===== src/rtl/nxm_mul_pkg.sv =====
// Shared constants for the N x M multiplier-adder: default operand widths
// and the result-width rule used by the interface and the top level.
package nxm_mul_pkg;

    localparam int WIDTH1_DEF = 4;
    localparam int WIDTH2_DEF = 3;

    // x*y + u + v never exceeds 2^(N+M)-1, so N+M bits hold every result.
    function automatic int res_width(input int w1, input int w2);
        return w1 + w2;
    endfunction

endpackage


===== src/rtl/nxm_mul_if.sv =====
// Operand/result bundle for nxm_mul. The master drives the four operands,
// and the slave (the multiplier) returns the registered result.
interface nxm_mul_if
    import nxm_mul_pkg::*;
#(
    parameter int WIDTH1 = WIDTH1_DEF,
    parameter int WIDTH2 = WIDTH2_DEF
);
    logic [WIDTH1-1:0]                    x;
    logic [WIDTH1-1:0]                    u;
    logic [WIDTH2-1:0]                    y;
    logic [WIDTH2-1:0]                    v;
    logic [res_width(WIDTH1, WIDTH2)-1:0] s;

    modport master (output x, u, y, v, input s);
    modport slave  (input x, u, y, v, output s);
endinterface


===== src/rtl/nxm_mul_cell.sv =====
// Array cell: partial-product AND gate feeding a full adder.
module mul_cell (
    input  logic a,
    input  logic b,
    input  logic sin,
    input  logic cin,
    output logic sout,
    output logic cout
);
    logic w_pp;

    assign w_pp = a & b;
    assign sout = w_pp ^ sin ^ cin;
    assign cout = (w_pp & sin) | (w_pp & cin) | (sin & cin);
endmodule


===== src/rtl/nxm_mul.sv =====
// Unsigned N x M array multiplier-adder: s = x*y + u + v, registered.
// Row j adds x & y[j] to the previous row's shifted partial sum, with v[j]
// entering as the carry-in at the LSB cell and the carry rippling left.
// Row 0 takes u as its sum inputs. Each row retires one low result bit;
// the last row supplies the upper bits plus its final carry.
module nxm_mul
    import nxm_mul_pkg::*;
#(
    parameter int WIDTH1 = WIDTH1_DEF,
    parameter int WIDTH2 = WIDTH2_DEF
)(
    nxm_mul_if.slave io,
    input  logic     clk,
    input  logic     reset
);
    localparam int RES_W = res_width(WIDTH1, WIDTH2);

    logic [RES_W-1:0] w_result;
    logic [RES_W-1:0] r_s;

    for (genvar j = 0; j < WIDTH2; j++) begin : row
        for (genvar i = 0; i < WIDTH1; i++) begin : col
            logic w_si;
            logic w_ci;
            logic w_so;
            logic w_co;

            // Sum input: u on the first row, otherwise the previous row
            // shifted down one position, with its final carry on top.
            if (j == 0) begin : g_sin_top
                assign w_si = io.u[i];
            end else if (i == WIDTH1 - 1) begin : g_sin_msb
                assign w_si = row[j-1].col[WIDTH1-1].w_co;
            end else begin : g_sin_mid
                assign w_si = row[j-1].col[i+1].w_so;
            end

            // Carry input: v[j] at the LSB edge, ripple from the right otherwise.
            if (i == 0) begin : g_cin_lsb
                assign w_ci = io.v[j];
            end else begin : g_cin_mid
                assign w_ci = row[j].col[i-1].w_co;
            end

            mul_cell u_cell (
                .a    (io.x[i]),
                .b    (io.y[j]),
                .sin  (w_si),
                .cin  (w_ci),
                .sout (w_so),
                .cout (w_co)
            );
        end

        assign w_result[j] = row[j].col[0].w_so;
    end

    for (genvar i = 1; i < WIDTH1; i++) begin : g_upper
        assign w_result[WIDTH2-1+i] = row[WIDTH2-1].col[i].w_so;
    end

    assign w_result[RES_W-1] = row[WIDTH2-1].col[WIDTH1-1].w_co;

    // Output register: reset clears the result, otherwise capture the array sum.
    always_ff @(posedge clk) begin
        if (reset) begin
            r_s <= '0;
        end else begin
            r_s <= w_result;
        end
    end

    assign io.s = r_s;
endmodule


===== src/flat_wrapper.sv =====
// flat-port wrapper written by rule: the top's interface ports become plain ports
module nxm_mul_flat import nxm_mul_pkg::*;
#(
    parameter int WIDTH1 = WIDTH1_DEF,
    parameter int WIDTH2 = WIDTH2_DEF
)
  (clk, reset, io_x, io_u, io_y, io_v, io_s);
  nxm_mul_if #(.WIDTH1(WIDTH1), .WIDTH2(WIDTH2)) io_i ();
  input  logic clk;
  input  logic reset;
  input wire logic [$bits(io_i.x)-1:0] io_x;
  input wire logic [$bits(io_i.u)-1:0] io_u;
  input wire logic [$bits(io_i.y)-1:0] io_y;
  input wire logic [$bits(io_i.v)-1:0] io_v;
  output wire logic [$bits(io_i.s)-1:0] io_s;
  assign io_i.x = io_x;
  assign io_i.u = io_u;
  assign io_i.y = io_y;
  assign io_i.v = io_v;
  assign io_s = io_i.s;
  nxm_mul #(.WIDTH1(WIDTH1), .WIDTH2(WIDTH2)) u_core (.io(io_i), .clk(clk), .reset(reset));
endmodule

===== config.mk =====
export PLATFORM = asap7
export DESIGN_NAME = nxm_mul_flat
export DESIGN_NICKNAME = d
export VERILOG_FILES = /design/src/rtl/nxm_mul_pkg.sv /design/src/rtl/nxm_mul_if.sv /design/src/rtl/nxm_mul_cell.sv /design/src/rtl/nxm_mul.sv /design/src/flat_wrapper.sv
export SDC_FILE = /design/constraint.sdc
export NUM_CORES = 1
export LEC_CHECK = 0
export BUFFER_PORTS_ARGS = -buffer_cell BUFx2_ASAP7_75t_R
export CAP_MARGIN = 10
export CORE_MARGIN = 1.2
export CORE_UTILIZATION = 30
export CORNER = BC
export CTS_CLUSTER_DIAMETER = 8
export DETAILED_ROUTE_END_ITERATION = 7
export GPL_ROUTABILITY_DRIVEN = 0
export SYNTH_ARGS = -nofsm -noshare
export SYNTH_HDL_FRONTEND = slang
export SYNTH_SLANG_ARGS = --single-unit

===== constraint.sdc =====
# times in ps, capacitances in fF
create_clock -name clk -period 630 [get_ports clk]
set_input_delay 126 -clock clk [delete_from_list [all_inputs] [get_ports clk]]
set_output_delay 126 -clock clk [all_outputs]
set_load 2 [all_outputs]

==> impl_metrics.ini, run 1 <==
[global_routing]
grt_pass1_wl_um = 177
grt.overflow.total = 0
grt_pass1_vias = 477
use_m4_pct = 3.25
use_m3_pct = 4.57
grt_use_m2_pct = 4.54
busiest_layer = M3
grt_max_degree = 7
track_usage_pct = 2.84

[timing]
drv_slew = 0
tightestPinTransition_ps = 55.7
layout_min_cycle_time_ps = 451
setup_tns_ps = 0
hold_viol = 0
fmax_mhz = 2220
setup_viol = 0
rsz0062_at_grt = no
period_share_pct = 71.7
slew_headroom_pct = 82.6
final.setup.worst_slack_ps = 179

[finish]
syn_to_final_growth_pct = 38.1
antenna_cells = 0
largest_reg_flops = 7
drive_gt1_share_pct = 45.7
final_area_sq_um = 9.93
mostFrequentLayoutCell = BUFx2
fin_nets = 110
finalNonFillerCells = 115
final_cell_mix = 26 x BUFx2, 16 x INVx1, 12 x FAx1

[worst_setup_path]
worstPathMaxFanout = 4
arrival_ps = 468
cp-end-kind = register
start_kind = input port
worstPathRequired_ps = 647
critPathKind = input port to register

[pwr]
clockPowerShare_pct = 18.3
swShare_pct = 34.3
p_comb_share_pct = 48.8
power-per-cell-area_nw_per_um2 = 7750
switching_power_mw = 0.0264
power.internal_mw = 0.0506
p_leak_nw = 6.00
ir_drop_mv = 2.73
sequentialPowerShare_pct = 32.9
power_mw = 0.0770

[min_path]
hold_class = input port to register
min_path_cells = 2

[synthesis]
synth_fa_ha_area_share_pct = 34.1
synth_cells = 56
synth_area_leaders = FAx1 34%, DFFHQNx1 28%, AND2x2 9.7%
syn_area_sq_um = 7.19
avgSynthCellArea_sq_um = 0.128
yosysTopAreaCellShare_pct = 34.1
synth_fp_nets = 84
yosysSeqAreaShare_pct = 28.4
synthSimpleGateAreaFrac_pct = 24.7
netlist-cell-type-count = 9
synth_compound_area_share_pct = 0
ys_seq_elements = 7
synth_xor_area_share_pct = 0
synth_comb_area_leader = adder cells
synth_largest_area_cell = FAx1
synth-warning-count = 1

[die]
die_w_um = 7.29
core_sq_um = 22.1
io_pins = 23
die_area_sq_um = 53.2
die_h_um = 7.29
rows = 17
initial_utilization_pct = 32.6

[routing]
vias = 443
drt-total-wl_um = 104
first_pass_iters = 2
viasPerCell = 3.85
ant_nets = 0
drc_errors = 0
wl_per_cell_um = 0.904
first_iter_violations = 15

[clock_tree]
cts-root-buf = BUFx2
numClockSinks = 7
clock_path_buffers = 2
cts_resized = 0
cts_setup_buffers = 0
cts-htree-levels = 1
hold_buffers = 0
cts_tree = built
numCtsBuffers = 3
clkTransAtPathRegs_ps = 10

[place]
port_buffers = 22
dp_slack_ps = 143
dp_hpwl_um = 105
dp.cells = 111
placed_cell_area_sq_um = 9.64

[outcome]
outcome = complete, no violations

[run]
maxCapViolCount = 0
-- metrics by stage --
stage	hold WS (ps)	util, %
6_report	115	45.0
4_1_cts	115	45.0
3_5_place_dp	144	43.7
2_1_floorplan	134	-
5_1_grt	114	45.0
3_3_place_gp	144	43.7
-- logic make-up (layout without fill, tap and decap cells) --
group	count (synthesis)	after routing
DFF	7	7
and+or+nand+nor	19	19
buffers and inverters	18	43
adders and majority gates	12	12
-- power groups by stage --
stage / Clock, mW / Combinational [mW] / Sequential [mW]
2_1_floorplan: 0 / 0.0292 / 0.0258
3_3_place_gp: 0 / 0.0379 / 0.0258
3_5_place_dp: 0 / 0.0380 / 0.0258
4_1_cts: 0.0143 / 0.0380 / 0.0254
5_1_grt: 0.0151 / 0.0398 / 0.0254
6_report: 0.0141 / 0.0376 / 0.0253
-- critical path: stages --
cell and delay (ps):
BUFx2 14, AND2x2 17, FAx1 14, INVx1 12, FAx1 16, INVx1 12, FAx1 16, INVx1 12
FAx1 50, FAx1 33, FAx1 58, FAx1 34, FAx1 43, NOR2x1 10
-- synth_stat cells --
cell type / count
AND2x4: 2
BUFx6f: 1
AND2x2: 8
INVx3: 1
NOR2x1: 5
INVx1: 16
NAND2x1: 4
FAx1: 12
DFFHQNx1: 7
-- routing by layer --
| metal | vias to the layer above | share of wire [%] | wire length, um |
|---|---|---|---|
| M1 | 175 | - | - |
| M2 | 230 | 31 | 32 |
| M3 | 28 | 38 | 40 |
| M4 | 10 | 22 | 23 |
| M5 | 0 | 7.7 | 8 |
| M6 | 0 | 0 | 0 |
| M7 | - | 0 | 0 |
-- layout make-up --
| class | count | area (sq um) |
|---|---|---|
| multi-input cells | 31 | 4.23 |
| well taps | 34 | 0.991 |
| fillers | 121 | 12.1 |
| clock buffers | 4 | 0.292 |
| flip-flops and latches | 7 | 2.04 |
| inverters | 17 | 0.773 |
| repair buffers | 22 | 1.60 |
-- path summary, 6_finish.rpt --
path	from	to	slack, ps
max	io_y[0]	u_core.io.s[5]	179
min	reset	u_core.io.s[6]	115
(Power assumes the default switching activity.)
==> run 2, diff against run 1 <==
==> constraint.sdc (replaced) <==
# times in ps, capacitances in fF
create_clock -name clk -period 470 [get_ports clk]
set_input_delay 94 -clock clk [delete_from_list [all_inputs] [get_ports clk]]
set_output_delay 94 -clock clk [all_outputs]
set_load 2 [all_outputs]
==> run 2 against run 1 <==
Net effect:
- hold slack got worse by 33 ps
- non-clock buffer count unchanged
- clock power increased by 36%
- count of clock-buffer cells in the layout unchanged
- sequential share of layout area unchanged
- total power increased by 34%
==> impl_metrics.ini, run 2 (same netlist as run 1, synthesis figures left out) <==
[worst_setup_path]
crit_family = adder cells
slowest_stage = FAx1
crit_chain = BUFx2, AND2x2, FAx1, INVx1, FAx1, INVx1, FAx1, INVx1, FAx1, FAx1, FAx1, FAx1, FAx1, NOR2x1
arrival_ps = 434
worstPathRequired_ps = 488
cp-end-kind = register
cp.buffers_inverters = 4
worstPathMaxFanout = 4
max_stage_delay_ps = 58
start_kind = input port
cpMostUsedCell = FAx1
critPathKind = input port to register

[clock_tree]
cts-root-buf = BUFx2
hold_buffers = 0
cts_setup_buffers = 0
cts-htree-levels = 1
numCtsBuffers = 3
clock_path_buffers = 2
clkTransAtPathRegs_ps = 11
cts_tree = built
numClockSinks = 7
cts_resized = 0

[timing]
rsz0062_at_grt = no
setup_tns_ps = 0
hold_viol = 0
drv_slew = 0
setup_viol = 0
slew_headroom_pct = 82.9
tightestPinTransition_ps = 54.6
layout_min_cycle_time_ps = 417
period_share_pct = 88.7
fmax_mhz = 2400

[global_routing]
busiest_layer = M3
grt_max_degree = 7
grt_pass1_wl_um = 186
use_m4_pct = 3.49
use_m3_pct = 4.70
track_usage_pct = 2.99
grt_use_m2_pct = 4.48
grt_pass1_vias = 503
grt.overflow.total = 0

[die]
rows = 17
die_h_um = 7.29
core_sq_um = 22.1
io_pins = 23
die_w_um = 7.29
initial_utilization_pct = 32.6
die_area_sq_um = 53.2

[routing]
viasPerCell = 3.73
routed-wl-m3_um = 38
wl_per_cell_um = 0.887
vias = 429
first_pass_iters = 2
wl_m4_um = 24
ant_nets = 0
first_iter_violations = 4
drt-total-wl_um = 102
drc_errors = 0
wl_m2_um = 29

[finish]
mostFrequentLayoutCell = BUFx2
final_cell_mix = 26 x BUFx2, 16 x INVx1, 12 x FAx1
largest_reg_flops = 7
drive_gt1_share_pct = 45.7
fin_nets = 110
antenna_cells = 0
final_core_util_pct = 45.0
nFillCells = 137
syn_to_final_growth_pct = 38.1

[pwr]
ir_drop_mv = 2.67
power-per-cell-area_nw_per_um2 = 10400
p_leak_nw = 6.00
power_mw = 0.103

[outcome]
outcome = complete, no violations

[place]
port_buffers = 22
dp_hpwl_um = 104

[min_path]
whs_endpoint = u_core.io.s[6]
min_path_cells = 2
hold_class = input port to register
hold_start = reset

[run]
maxCapViolCount = 0
-- run 2: cell counts in the layout (fill, tap and decap cells not counted) --
Identical to the previous run, type by type.
-- run 2: layer usage --
| metal | part of all wire (%) | up-vias |
|---|---|---|
| M5 | 8.8 | 0 |
| M3 | 37 | 30 |
| M1 | - | 175 |
| M6 | 0 | 0 |
| M2 | 28 | 214 |
| M4 | 24 | 10 |
| M7 | 0 | - |
-- run 2: how the worst max path moves through the flow --
stage | cells past startpoint | startpoint | end
after CTS | 14 | io_y[0] | u_core.io.s[5]
after global routing | 14 | io_y[0] | u_core.io.s[5]
after global placement | 14 | io_y[0] | u_core.io.s[5]
final | 14 | io_y[0] | u_core.io.s[5]
after detailed placement | 14 | io_y[0] | u_core.io.s[5]
after floorplan | 13 | io_y[0] | u_core.io.s[5]
-- run 2: power breakdown --
group / internal [mW] / switching [mW] / total [mW]
Clock: 0.0112 / 0.00799 / 0.0192
Sequential: 0.0325 / 0.00148 / 0.0339
Combinational: 0.0242 / 0.0261 / 0.0502
-- run 2: layout make-up --
| type | count | area, sq um | share of cell area (%) |
|---|---|---|---|
| flip-flops and latches | 7 | 2.04 | 20.6 |
| clock buffers | 4 | 0.292 | 2.94 |
| well taps | 34 | 0.991 | 9.99 |
| multi-input cells | 31 | 4.23 | 42.6 |
| inverters | 17 | 0.773 | 7.78 |
| repair buffers | 22 | 1.60 | 16.2 |
-- run 2: through the flow --
stage / setup slack, ps / area [sq um] / hold WS (ps) / instances
detailed placement: 18.4 / 9.64 / 113 / 111
CTS: 51.2 / 9.93 / 82.4 / 115
global route: 36.3 / 9.93 / 83.4 / 115
floorplan: 52.2 / 7.19 / 102 / 56
finish: 53.2 / 9.93 / 82.4 / 115
global placement: 19.3 / 9.64 / 112 / 111
